**src/rtl/rst_pulse_gen.sv**
```systemverilog
// Reset pulse generator: a one-cycle req drives a fixed-length active-low pulse on rst_out, then a hold-off gap.
// Define RST_PULSE_GEN_POR_EN to also issue a full pulse automatically when rst is released.
module rst_pulse_gen #(
  parameter int PULSE_CYCLES   = 16,
  parameter int HOLDOFF_CYCLES = 4,
  parameter int CNT_WIDTH      = 8
) (
  input  logic       clk,
  input  logic       rst,
  input  logic       req,
  output logic       rst_out,
  output logic       busy,
  output logic       done,
  output logic       req_drop,
  output logic [1:0] state_dbg
);

  typedef enum logic [1:0] {
    IDLE    = 2'd0,
    ASSERT  = 2'd1,
    HOLDOFF = 2'd2
  } state_t;

  localparam logic [CNT_WIDTH-1:0] PULSE_LAST = CNT_WIDTH'(PULSE_CYCLES - 1);
  localparam logic [CNT_WIDTH-1:0] HOLD_LAST  = CNT_WIDTH'(HOLDOFF_CYCLES - 1);

`ifdef RST_PULSE_GEN_POR_EN
  localparam state_t RESET_STATE = ASSERT;
`else
  localparam state_t RESET_STATE = IDLE;
`endif

  state_t               state, state_nxt;
  logic [CNT_WIDTH-1:0] cnt, cnt_nxt;
  logic                 rst_out_nxt, busy_nxt, done_nxt, drop_nxt;

  // Handshake: req is a single-cycle strobe accepted only when busy is low;
  // a req seen while busy is discarded and reported on req_drop the next cycle.
  always_comb begin
    state_nxt   = state;
    cnt_nxt     = cnt;
    rst_out_nxt = rst_out;
    busy_nxt    = busy;
    done_nxt    = 1'b0;
    drop_nxt    = req && busy;
    case (state)
      IDLE: begin
        rst_out_nxt = 1'b1;
        busy_nxt    = 1'b0;
        if (req) begin
          state_nxt   = ASSERT;
          cnt_nxt     = '0;
          rst_out_nxt = 1'b0;
          busy_nxt    = 1'b1;
        end
      end
      ASSERT: begin
        rst_out_nxt = 1'b0;
        busy_nxt    = 1'b1;
        // busy low in ASSERT only on the first cycle after a power-on reset:
        // treat it as the entry cycle so the pulse is full length.
        if (!busy) begin
          cnt_nxt = '0;
        end else if (cnt == PULSE_LAST) begin
          rst_out_nxt = 1'b1;
          done_nxt    = 1'b1;
          cnt_nxt     = '0;
          if (HOLDOFF_CYCLES == 0) begin
            state_nxt = IDLE;
            busy_nxt  = 1'b0;
          end else begin
            state_nxt = HOLDOFF;
          end
        end else begin
          cnt_nxt = cnt + CNT_WIDTH'(1);
        end
      end
      HOLDOFF: begin
        rst_out_nxt = 1'b1;
        busy_nxt    = 1'b1;
        if (cnt == HOLD_LAST) begin
          state_nxt = IDLE;
          busy_nxt  = 1'b0;
          cnt_nxt   = '0;
        end else begin
          cnt_nxt = cnt + CNT_WIDTH'(1);
        end
      end
      default: begin
        state_nxt   = IDLE;
        cnt_nxt     = '0;
        rst_out_nxt = 1'b1;
        busy_nxt    = 1'b0;
      end
    endcase
  end

  always_ff @(posedge clk) begin
    if (!rst) begin
      state    <= RESET_STATE;
      cnt      <= '0;
      rst_out  <= 1'b0;
      busy     <= 1'b0;
      done     <= 1'b0;
      req_drop <= 1'b0;
    end else begin
      state    <= state_nxt;
      cnt      <= cnt_nxt;
      rst_out  <= rst_out_nxt;
      busy     <= busy_nxt;
      done     <= done_nxt;
      req_drop <= drop_nxt;
    end
  end

  assign state_dbg = state;

endmodule

```
**config.mk**
```make
export PLATFORM = ihp-sg13g2
export DESIGN_NAME = rst_pulse_gen
export DESIGN_NICKNAME = d
export VERILOG_FILES = /design/src/rtl/rst_pulse_gen.sv
export SDC_FILE = /design/constraint.sdc
export NUM_CORES = 1
export LEC_CHECK = 0
export BUFFER_PORTS_ARGS = -buffer_cell sg13g2_buf_2
export CAP_MARGIN = 20
export CORE_ASPECT_RATIO = 0.9
export CORE_MARGIN = 18
export CORE_UTILIZATION = 30
export DETAILED_ROUTE_END_ITERATION = 7
export GPL_TIMING_DRIVEN = 1
export PLACE_DENSITY = 0.52
export SLEW_MARGIN = 30
export SYNTH_ARGS = -nofsm -noshare
export SYNTH_HDL_FRONTEND = slang
export SYNTH_SLANG_ARGS = --single-unit
```
**constraint.sdc**
```tcl
create_clock -name clk -period 0.8 [get_ports clk]
set_input_delay 0.08 -clock clk [delete_from_list [all_inputs] [get_ports clk]]
set_output_delay 0.08 -clock clk [all_outputs]
set_load 0.01 [all_outputs]
```
# Word level (Yosys, flattened, before mapping)
# Index checks and enable logic that the tools add are counted.
[op_classes]
n_mux = 17
addsub = 1
n_eq_ne = 8
n_reduce_logical = 4
[ops]
columns = ["cell", "n"]
rows = [
  ["two-way mux 8 bit", 4],
  ["case mux 8 bit (3 select lines)", 1],
  ["adder 8 x 1 -> 8 bit, second input constant", 1],
  ["equality test 8 x 2 -> 1 bit, second input constant", 1],
  ["equality test 8 x 4 -> 1 bit, second input constant", 1],
  ["two-way mux 2 bit", 4],
  ["!= test 2 bit, second input constant", 4],
  ["case mux 2 bit (3 select lines)", 1],
  ["two-way mux 1 bit", 5],
  ["AND reduction 4 bit", 1],
  ["case mux 1 bit (3 select lines)", 1],
  ["equality test 2 x 1 -> 1 bit, second input constant", 1],
  ["equality test 2 bit, second input constant", 1],
  ["zero test 2 bit", 1],
  ["case mux 1 bit (2 select lines)", 1],
  ["AND reduction 2 bit", 1],
  ["logical AND 1 bit", 1],
]
[word_totals]
wordCells = 36
ff_bits = 14
input_bits = 3
out_inout_bits = 6

# Depth between registers and ports, before layout
# Gate-level depths: netlist (run 1).
[logic_depth]
word_depth = 4
depth_mapped = 5
depth_no_buf = 4

# Least setup slack after synthesis (run 1)
# No wires, ideal clock.
[synth_path]
path_type = "register -> register"
from = "register cnt[0]"
to = "register cnt[6]"
setup_time_ns = 0.126
path_buffers = 1
t_arrival_ns = 0.753
required_time_ns = 0.674
path_slack_ns = -0.079
path_stages_with_launch = 6
synth_period_minus_slack_ns = 0.879
cell_sequence = "dfrbpq_1 and4_1 buf_8 and3_1 a21oi_1 nor3_2"
[synth_between]
elab_chain_len = 4
word_cells_on_any_way = 7
classes_between = "add/sub (1); eq/ne (2); mux (4)"
[synth_lines]
columns = ["item", "line", "rtl"]
rows = [
  ["start, declared", "34", "logic [CNT_WIDTH-1:0] cnt, cnt_nxt;"],
  ["start signal, assigned", "108", "cnt <= cnt_nxt;"],
  ["adder 8 x 1 -> 8 bit / equality test 8 x 4 -> 1 bit (equally long branches)", "75, 86, 64", ""],
  ["two-way mux 8 bit", "64", "end else if (cnt == PULSE_LAST) begin"],
  ["two-way mux 8 bit", "62", "if (!busy) begin"],
  ["case mux 8 bit (3 select lines) *", "46", "case (state)"],
]
# Mark *: on every way between the ends. The rest lies on a longest branch, timed or not.
# A chain may end at the register's enable or synchronous reset.

# Final worst setup path (run 1)
[layout_path]
from = "register state[1], in the netlist state_dbg[1]"
to = "register cnt[3]"
[layout_between]
elab_chain_len = 2
word_cells_on_any_way = 5
classes_between = "eq/ne (3); mux (1); reduce/logical (1)"
[layout_lines]
columns = ["item", "line", "rtl"]
rows = [
  ["start, declared", "33", "state_t state, state_nxt;"],
  ["start signal, assigned", "107", "state <= state_nxt;"],
  ["equality test 2 bit, or another cell as far along", "46", ""],
  ["case mux 8 bit (3 select lines) / != test 2 bit (equally long branches)", "-", ""],
]
# Parallel ways exist; a longest one is shown, timed or not.

==> metrics.md, run 1 <==
| Metric | Value |
|---|---|
| Status | complete, but fails checks |
| Max VDD drop | 0.00495 V |
| Drt drc | 0 |
| Final std cells w/o fill | 141 |
| Fillcell total | 275 |
| Synthesis-stage register bit count | 14 |
| Initial antenna violation count | 0 |
| Via-to-Cell Ratio | 5.21 |
| TAP cells | 0 |
| Maximum clock rate | 1150 MHz |
| Hold buffers post-CTS | 0 |
| Setup TNS | -0.485 ns |
| Mapped Area | 0.00140 mm^2 |
| Metal3 wire length | 1060 um |
| N_diodes | 0 |
| Post-synth top cells | a21oi_1, dfrbpq_1, o21ai_1 |
| DRT antenna net count | 0 |
| Clock Tree Buf Depth | 2 |
| Fin nets | 145 |
| Max_cap viols | 0 |
| Dpl cells | 128 |
| Clock Latency Late Sink | 0.17 ns |
| Hold path start | req |
| Pwr per Cell Area | 709 mW/mm^2 |
| CP endpoint kind | flop |
| Post-DP HPWL | 1930 um |
| Worst setup margin | -0.0720 ns |
| Rel. slew slack | 0.938 |
| DRT Metal2 WL | 1450 um |
| Root buffer cell | buf_4 |
| Largest net degree at the start of global routing | 9 |
| Seq/Total Area, Yosys | 0.489 |
| Die W | 108 um |
| Critical Path Source Type | flop |
| WL per Instance | 18.0 um |
| Metal4 WL | 21 um |
| Max FO, Critical Path | 8 |
| I/O Pins | 9 |
| Leak pwr | 0.158 uW |
| CTS tree | built |
| Clock sinks | 14 |
| Worst Skew | 0.000180 ns |
| Die Span Y | 101 um |
| Setup-failing EPs final | 9 |
| Multi-input combinational cell area | 711 um^2 |
| Slew Viols, Final | 0 |
| Share of layout cells above drive strength 1 | 0.291 |
| Number of buffers created by CTS | 3 |
| Top FF cell, synth | dfrbpq_1 |
| GRT Overall Usage | 0.0346 |
| DR iter-0 viols | 40 |
| Top cells by area, synth | dfrbpq_1, a21oi_1, o21ai_1 |
| Initial Util | 0.324 |
| Crit path launch | state_dbg[1] |
| RSZ-0062 raised after global routing | true |
| Post-synth cell types | 29 |
| Row count | 16 |
| Die area | 0.0109 mm^2 |
| CP required | 0.85 ns |
| Failing checks | negative setup slack |
| RR Startpoint | state_dbg[1] |
| Worst EP arrival | 0.92 ns |
| Routed via count | 735 |
| Hold crit path type | primary input to flop |
| Worst-Margin Slew | 0.156 ns |
| PortBufs | 8 |
| Grt ovf | 0 |
| Post-synth top area cell | dfrbpq_1 |
| Warnings, synthesis | 1 |
| Register area | 700 um^2 |
| H-tree levels | 1 |
| Area Growth Syn to Fin | 36.6% |
| Final wirelength | 2530 um |
| Tmin final | 0.872 ns |
| Design Power | 1360 uW |
| CTS clk-pin slew, worst paths | 0.05 ns |
| DR top layer | Metal4 |
| Vias in the first global route | 769 |
| TritonRoute pass-1 iters | 3 |
| Pins over their fanout limit | 0 |
| Core area | 0.00433 mm^2 |
| Cells after Synth | 85 |
| First-pass GRT wire length | 4370 um |
| Mapped Avg Cell Area | 16.5 um^2 |
| Synth top area share | 0.489 |
| Fin crit share | 1.09 |
| GPL Wtd Cong | 0.449 |
| CP Class | flop to flop |
| Final Hold Vio Count | 0 |
-- final timing paths --
kind / to / cells past startpoint / slack [ns]
max reg2reg: cnt[3] / 6 / -0.07
min: req_drop / 2 / 0.09
max: cnt[3] / 6 / -0.07
min reg2reg: cnt[1] / 2 / 0.33
-- layout make-up --
| cell class | instances | share of cell area |
|---|---|---|
| tie | 14 | 0.0530 |
| sequential | 14 | 0.366 |
| inverter | 2 | 0.00568 |
| multi-input combinational | 65 | 0.371 |
| clock buffer | 4 | 0.0265 |
| timing repair buffer | 42 | 0.178 |
-- state kept, by name (all words and copies together) (netlist names) --
register / cells
cnt: 8
state_dbg: 2
busy: 1
done: 1
req_drop: 1
rst_out: 1
-- worst max-delay path: stages, from the launching register on --
cell,delay [ns]
dfrbpq_2,0.20
nand3b_1,0.13
buf_4,0.12
nand2_2,0.10
buf_1,0.10
nand3_1,0.07
o21ai_1,0.04
-- metal layers --
metal   track usage  vias to the layer above
Metal3       0.0531                        6
Metal4            0                        0
Metal5            0                        -
Metal1            -                      414
Metal2       0.0901                      315
-- repair_timing --
| item | in CTS | in global routing |
|---|---|---|
| endpoints found under the setup margin | 12 | 12 |
| gates cloned | 0 | 0 |
| resized for setup | 3 | 9 |
| pin swaps | 6 | 8 |
| setup buffers | 8 | 2 |
-- cell families (layout without fill, tap and decap cells) --
kind of cell    Yosys count  in the layout  synth area share
compound gates           24             24             0.159
buf+inv                   5             48            0.0401
flops                    14             14             0.489
other cells               1             14           0.00517
simple gates             41             41             0.307
-- through the flow --
step	worst slack, ns	hold slack, ns	util	cell area [um^2]
global placement	-0.0492	0.272	0.403	1740
floorplan	-0.0345	0.176	-	1520
detailed placement	-0.0697	0.272	0.403	1740
CTS	-0.0633	0.0820	0.430	1860
global route	-0.152	0.0780	0.443	1920
finish	-0.0720	0.0858	0.443	1920
-- cell usage in the layout, fill, tap and decap left out, types with 3 or more instances in the layout --
cell type,instances
and2_1,3
a21oi_2,7
nand2_1,3
o21ai_1,8
a21oi_1,7
buf_2,12
dfrbpq_1,6
nand3_1,3
nand3b_1,4
nand2b_1,3
tiehi,14
buf_4,5
dfrbpq_2,8
nor2_1,5
nand4_1,3
buf_1,29
-- where the power goes --
| part | internal (uW) | switching [uW] |
|---|---|---|
| registers | 960 | 4.26 |
| clock network | 152 | 143 |
| logic | 42.3 | 55.6 |
| total | 1150 | 203 |
(Power assumes the default switching activity.)
==> inputs of run 2 (changes only) <==
--- a/config.mk
+++ b/config.mk
@@ -5,6 +5,7 @@
 export SDC_FILE = /design/constraint.sdc
 export NUM_CORES = 1
 export LEC_CHECK = 0
+export ABC_AREA = 1
 export BUFFER_PORTS_ARGS = -buffer_cell sg13g2_buf_2
 export CAP_MARGIN = 20
 export CORE_ASPECT_RATIO = 0.9
@@ -12,7 +13,7 @@
 export CORE_UTILIZATION = 30
 export DETAILED_ROUTE_END_ITERATION = 7
 export GPL_TIMING_DRIVEN = 1
-export PLACE_DENSITY = 0.52
+export PLACE_DENSITY = 0.53
 export SLEW_MARGIN = 30
 export SYNTH_ARGS = -nofsm -noshare
 export SYNTH_HDL_FRONTEND = slang
==> run 2 against run 1 <==
Net effect: the run still ends with negative setup slack unresolved; die area is 3.4% lower; hold slack better by 0.029 ns; flip-flop and latch count unchanged; critical path type unchanged; register-to-register slack got worse by 0.09 ns; clock power hardly changed; critical endpoint is now cnt[7]; combinational power is 20% higher; final cell count grew 5.7%; critical path depth grew 1; design area grew 0.76%.
==> metrics.md, run 2 <==
| Metric | Value |
|---|---|
| Failing checks | negative setup slack |
| GPL Wtd Cong | 0.436 |
| Cell with the most instances after synthesis | dfrbpq_1 |
| Die W | 106 um |
| Metal4 WL | 34 um |
| Crit path launch | cnt[0] |
| DRT Metal2 WL | 1510 um |
| CP required | 0.86 ns |
| Most frequent cells in the layout | buf_1, tiehi, buf_2, dfrbpq_1, inv_1 |
| Core area | 0.00421 mm^2 |
| Final wirelength | 2620 um |
| Metal3 wire length | 1070 um |
| Tmin final | 0.962 ns |
| Register area | 695 um^2 |
| Critical Path Source Type | flop |
| R2r setup slk | -0.16 ns |
| Root buffer cell | buf_4 |
| Pwr per Cell Area | 720 mW/mm^2 |
| CP Class | flop to flop |
| Initial Util | 0.316 |
| N_diodes | 0 |
| I/O Pins | 9 |
| Die Span Y | 99.2 um |
| Worst r2r path cells | 7 |
| First-pass GRT wire length | 4310 um |
| Drt drc | 0 |
| RR Startpoint | cnt[0] |
| Leak pwr | 0.149 uW |
| CP endpoint kind | flop |
| Worst EP arrival | 1.02 ns |
| Max VDD drop | 0.00509 V |
| Synth top area share | 0.516 |
| Post-DP HPWL | 1950 um |
| TritonRoute pass-1 iters | 4 |
| Hold path start | rst |
| Rel. slew slack | 0.936 |
| H-tree levels | 1 |
| TAP cells | 0 |
| Status | complete, but fails checks |
| Hold buffers post-CTS | 0 |
| Max FO, Critical Path | 3 |
| Worst-Margin Slew | 0.161 ns |
| Largest register FFs | 8 |
| Fin crit share | 1.20 |
| Warnings, synthesis | 1 |
| Routed via count | 735 |
| Post-synth top cells | dfrbpq_1, inv_1, nor2_1 |
| Mapped Avg Cell Area | 14.9 um^2 |
| Hold depth | 3 |
| Clock sinks | 14 |
| Maximum clock rate | 1040 MHz |
| Clock Latency Late Sink | 0.18 ns |
| Grt ovf | 0 |
| Die area | 0.0105 mm^2 |
| WL per Instance | 17.6 um |
| Row count | 16 |
| Synthesis-stage register bit count | 14 |
| Setup-failing EPs final | 10 |
| Worst setup margin | -0.162 ns |
| Top cells by area, synth | dfrbpq_1, nor2_1, a21oi_1 |
| DR iter-0 viols | 22 |
| Vias in the first global route | 734 |
| Setup TNS | -0.793 ns |
| Biggest register | cnt |
| Hold crit path type | primary input to flop |
| Fillcell total | 268 |
| Post-synth cell types | 19 |
| DRT antenna net count | 0 |
| Seq/Total Area, Yosys | 0.516 |
| Area Growth Syn to Fin | 45.2% |
| Endpoint, Worst Hold | cnt[4] |
| Fin nets | 153 |
| Commonest non-fill, non-tap cell in the layout | buf_1 |
| GRT Overall Usage | 0.0382 |
| RR Endpoint | cnt[7] |
| Final Hold Vio Count | 0 |
| Multi-input combinational cell area | 637 um^2 |
| Design Power | 1390 uW |
| RSZ-0062 raised after global routing | true |
| CTS clk-pin slew, worst paths | 0.05 ns |
| Via-to-Cell Ratio | 4.93 |
| CTS tree | built |
| Initial antenna violation count | 0 |
| Cells after Synth | 89 |
| Slew Viols, Final | 0 |
| PortBufs | 8 |
| Clock Tree Buf Depth | 2 |
| Pins over their fanout limit | 0 |
| Max_cap viols | 0 |
| Mapped Area | 0.00133 mm^2 |
| Top FF cell, synth | dfrbpq_1 |
| Worst Skew | 0.000396 ns |
| Share of layout cells above drive strength 1 | 0.349 |
| Smallest hold slack | 0.115 ns |
| Post-synth top area cell | dfrbpq_1 |
| Number of buffers created by CTS | 3 |
| Largest net degree at the start of global routing | 9 |
run 2: changes by cell type after synthesis, moves of 4 or more:
cell / before / now
inv_1: 2 / 12
a21oi_1: 14 / 8
nand2_1: 4 / 10
nor2_1: 6 / 12
nand3_1: 3 / 7
nand3b_1: 4 / 0
run 2: worst max-delay path by stage:
stage                        end  cells past startpoint  slack [ns]
floorplan                 cnt[7]                      7       -0.09
global placement    state_dbg[1]                      9       -0.10
detailed placement  state_dbg[1]                      9       -0.11
CTS                       cnt[7]                      7       -0.11
global route              cnt[7]                      7       -0.22
finish                    cnt[7]                      7       -0.16
run 2: final cells by class:
type / count / area share
Clock buffer: 4 / 0.0263
Inverter: 12 / 0.0395
Multi-Input combinational cell: 62 / 0.330
Sequential cell: 14 / 0.360
Tie cell: 14 / 0.0526
Timing Repair Buffer: 43 / 0.192
run 2: kinds of logic after synthesis:
| family | synth area share |
|---|---|
| other | 0.00546 |
| AND/OR/NAND/NOR | 0.314 |
| buffers and inverters | 0.0491 |
| flip-flops | 0.516 |
| AO/OA/AOI/OAI | 0.116 |
run 2: worst max-delay path: stages (launching register included):
cell,delay (ns)
dfrbpq_2,0.20
nand2_2,0.09
nor2b_2,0.06
nand3_1,0.11
nor3_2,0.16
nand2_2,0.09
nand2b_2,0.03
nor2b_2,0.10
run 2: through the flow:
stage | setup slack [ns] | cells | area (um^2) | utilization
after global placement | -0.100 | 135 | 1710 | 0.406
final | -0.162 | 149 | 1930 | 0.459
after CTS | -0.107 | 144 | 1820 | 0.432
after detailed placement | -0.111 | 135 | 1710 | 0.406
after floorplan | -0.0941 | 102 | 1440 | -
after global routing | -0.216 | 149 | 1930 | 0.459
run 2: metal layers:
layer   GRT usage  up-vias  share of wire
Metal1          -      407              -
Metal2      0.100      320           0.58
Metal3     0.0580        8           0.41
Metal4          0        0          0.013
Metal5          0        -              0
run 2: report_power, final:
part | internal [uW] | total, uW | switching (uW)
clock | 152 | 298 | 146
sequential | 966 | 974 | 7.44
combinational | 50.2 | 118 | 68.0
run 2: timing repair:
| item | CTS | global route |
|---|---|---|
| resized for setup | 7 | 21 |
| endpoints found under the setup margin | 12 | 13 |
| endpoints found under the hold margin | 0 | 0 |
| pin swaps | 5 | 11 |
| setup buffers | 7 | 7 |
| cloned | 0 | 0 |
==> inputs of run 3 (changes only) <==
--- a/config.mk
+++ b/config.mk
@@ -9,11 +9,11 @@
 export BUFFER_PORTS_ARGS = -buffer_cell sg13g2_buf_2
 export CAP_MARGIN = 20
 export CORE_ASPECT_RATIO = 0.9
-export CORE_MARGIN = 18
 export CORE_UTILIZATION = 30
 export DETAILED_ROUTE_END_ITERATION = 7
 export GPL_TIMING_DRIVEN = 1
 export PLACE_DENSITY = 0.53
+export SETUP_SLACK_MARGIN = 0.1
 export SLEW_MARGIN = 30
 export SYNTH_ARGS = -nofsm -noshare
 export SYNTH_HDL_FRONTEND = slang
==> constraint.sdc (replaced) <==
create_clock -name clk -period 0.85 [get_ports clk]
set_input_delay 0.085 -clock clk [delete_from_list [all_inputs] [get_ports clk]]
set_output_delay 0.085 -clock clk [all_outputs]
set_load 0.01 [all_outputs]
==> run 3 against run 2 <==
Net effect: the flow still finishes with violations (negative setup slack); design area is 0.66% higher; clock skew increased by 0.0016 ns; highest routed layer unchanged; critical path type unchanged; register-to-register slack better by 0.14 ns.
==> metrics.md, run 3 (synthesized netlist as in run 2, its figures left out) <==
| Metric | Value |
|---|---|
| Drt drc | 0 |
| Commonest non-fill, non-tap cell in the layout | buf_1 |
| Clock Latency Late Sink | 0.18 ns |
| Most frequent cells in the layout | buf_1, buf_2, tiehi |
| TAP cells | 0 |
| Die Span Y | 98.2 um |
| DRT Metal2 WL | 1430 um |
| CTS tree | built |
| Design Power | 1290 uW |
| Max VDD drop | 0.0116 V |
| GPL Wtd Cong | 0.436 |
| Worst setup margin | -0.0214 ns |
| Worst path max stage delay | 0.21 ns |
| Rel. slew slack | 0.943 |
| Routed via count | 729 |
| Area Growth Syn to Fin | 46.1% |
| First-pass GRT wire length | 4280 um |
| GRT Overall Usage | 0.0372 |
| CP endpoint kind | flop |
| Metal3 wire length | 913 um |
| N_diodes | 0 |
| Die W | 105 um |
| Maximum clock rate | 1150 MHz |
| Clock Tree Buf Depth | 2 |
| Share of layout cells above drive strength 1 | 0.335 |
| Vias in the first global route | 753 |
| Setup TNS | -0.0656 ns |
| Hold crit path type | primary input to flop |
| Grt ovf | 0 |
| Die area | 0.0103 mm^2 |
| Row count | 16 |
| Worst r2r path cells | 7 |
| Internal power | 1090 uW |
| Pwr per Cell Area | 666 mW/mm^2 |
| Biggest register | cnt |
| Max_cap viols | 0 |
| Largest net degree at the start of global routing | 9 |
| DRT antenna net count | 0 |
| I/O Pins | 9 |
| Post-DP HPWL | 1800 um |
| Hold depth | 3 |
| CP max-delay cell | dfrbpq_2 |
| Final Hold Vio Count | 0 |
| Cell Chain, Critical Path | nand2_2 -> nor2b_2 -> nand3_1 -> nor3_2 -> nand2_2 -> nand2b_2 -> nor2b_2 |
| RSZ-0062 raised after global routing | true |
| CP required | 0.91 ns |
| Sw Ratio | 0.156 |
| PortBufs | 8 |
| Status | complete, but fails checks |
| Switching power | 201 uW |
| Slew Viols, Final | 0 |
| Worst EP arrival | 0.93 ns |
| Tmin final | 0.871 ns |
| Initial Util | 0.316 |
| Metal4 WL | 49 um |
| Final wirelength | 2390 um |
| Clock sinks | 14 |
| Smallest hold slack | 0.0883 ns |
| Worst-Margin Slew | 0.143 ns |
| Fin nets | 159 |
| Gate power share | 0.075 |
| Pins over their fanout limit | 0 |
| H-tree levels | 1 |
| CTS clk-pin slew, worst paths | 0.05 ns |
| Setup-failing EPs final | 6 |
| Root buffer cell | buf_4 |
| Critical Path Source Type | flop |
| Worst Skew | 0.00204 ns |
| Reg power frac | 0.709 |
| TritonRoute pass-1 iters | 4 |
| Dpl ws | -0.0754 ns |
| Via-to-Cell Ratio | 4.70 |
| Post-place instance area | 0.00171 mm^2 |
| Clock network fraction of total power | 0.216 |
| Failing checks | negative setup slack |
| Max FO, Critical Path | 3 |
| Fin crit share | 1.03 |
| DR iter-0 viols | 41 |
| Core area | 0.00421 mm^2 |
| Hold buffers post-CTS | 0 |
| WL per Instance | 15.4 um |
| CP Class | flop to flop |
| Leak pwr | 0.147 uW |
| Initial antenna violation count | 0 |
| Number of buffers created by CTS | 3 |
| Final instance area | 0.00194 mm^2 |
| Largest register FFs | 8 |
==> run 3: cell types whose count changed in the layout (fill, tap and decap cells not counted), moves of 2 or more <==
cell / change
inv_1: +2
buf_8: -2
nor2_1: -3
buf_2: +3
buf_1: +5
nor2_2: +3
==> run 3: cell type report <==
class	count	area [um^2]
multi-input cells	62	642
repair buffers	49	386
flip-flops and latches	14	693
fillers	271	2270
tie cells	14	102
inverters	12	68.9
clock buffers	4	50.8
==> run 3: per-stage QoR <==
step / instances / utilization
finish: 155 / 0.462
global route: 155 / 0.462
CTS: 153 / 0.451
detailed placement: 137 / 0.407
global placement: 137 / 0.407
floorplan: 102 / -
==> run 3: final timing paths <==
check,start,slack [ns],end
hold reg to reg,cnt[1],0.33,cnt[1]
hold / removal,req,0.09,req_drop
setup / recovery,cnt[1],-0.02,cnt[7]
setup reg to reg,cnt[1],-0.02,cnt[7]
==> run 3: worst max-delay path: cells and delay by family (launching register included) <==
kind | cells | cell delay, ns
and+or+nand+nor | 7 | 0.54
DFF | 1 | 0.21
==> run 3: per-layer routing <==
layer	GRT usage	vias up	part of all wire
Metal1	-	419	-
Metal2	0.101	298	0.60
Metal3	0.0539	12	0.38
Metal4	0	0	0.021
Metal5	0	-	0
==> run 3: power by group through the flow <==
stage / sequential [uW] / combinational, uW / clock, uW
floorplan: 932 / 43.2 / 0
global placement: 930 / 86.0 / 0
detailed placement: 930 / 86.3 / 0
CTS: 916 / 96.1 / 295
global route: 916 / 110 / 325
finish: 917 / 96.5 / 280
==> run 3: repair_timing <==
action | CTS | global route
pin swaps | 15 | 11
setup buffers | 12 | 2
gates resized for setup | 14 | 9
hold endpoints to repair | 0 | 0
setup endpoints to repair | 12 | 13
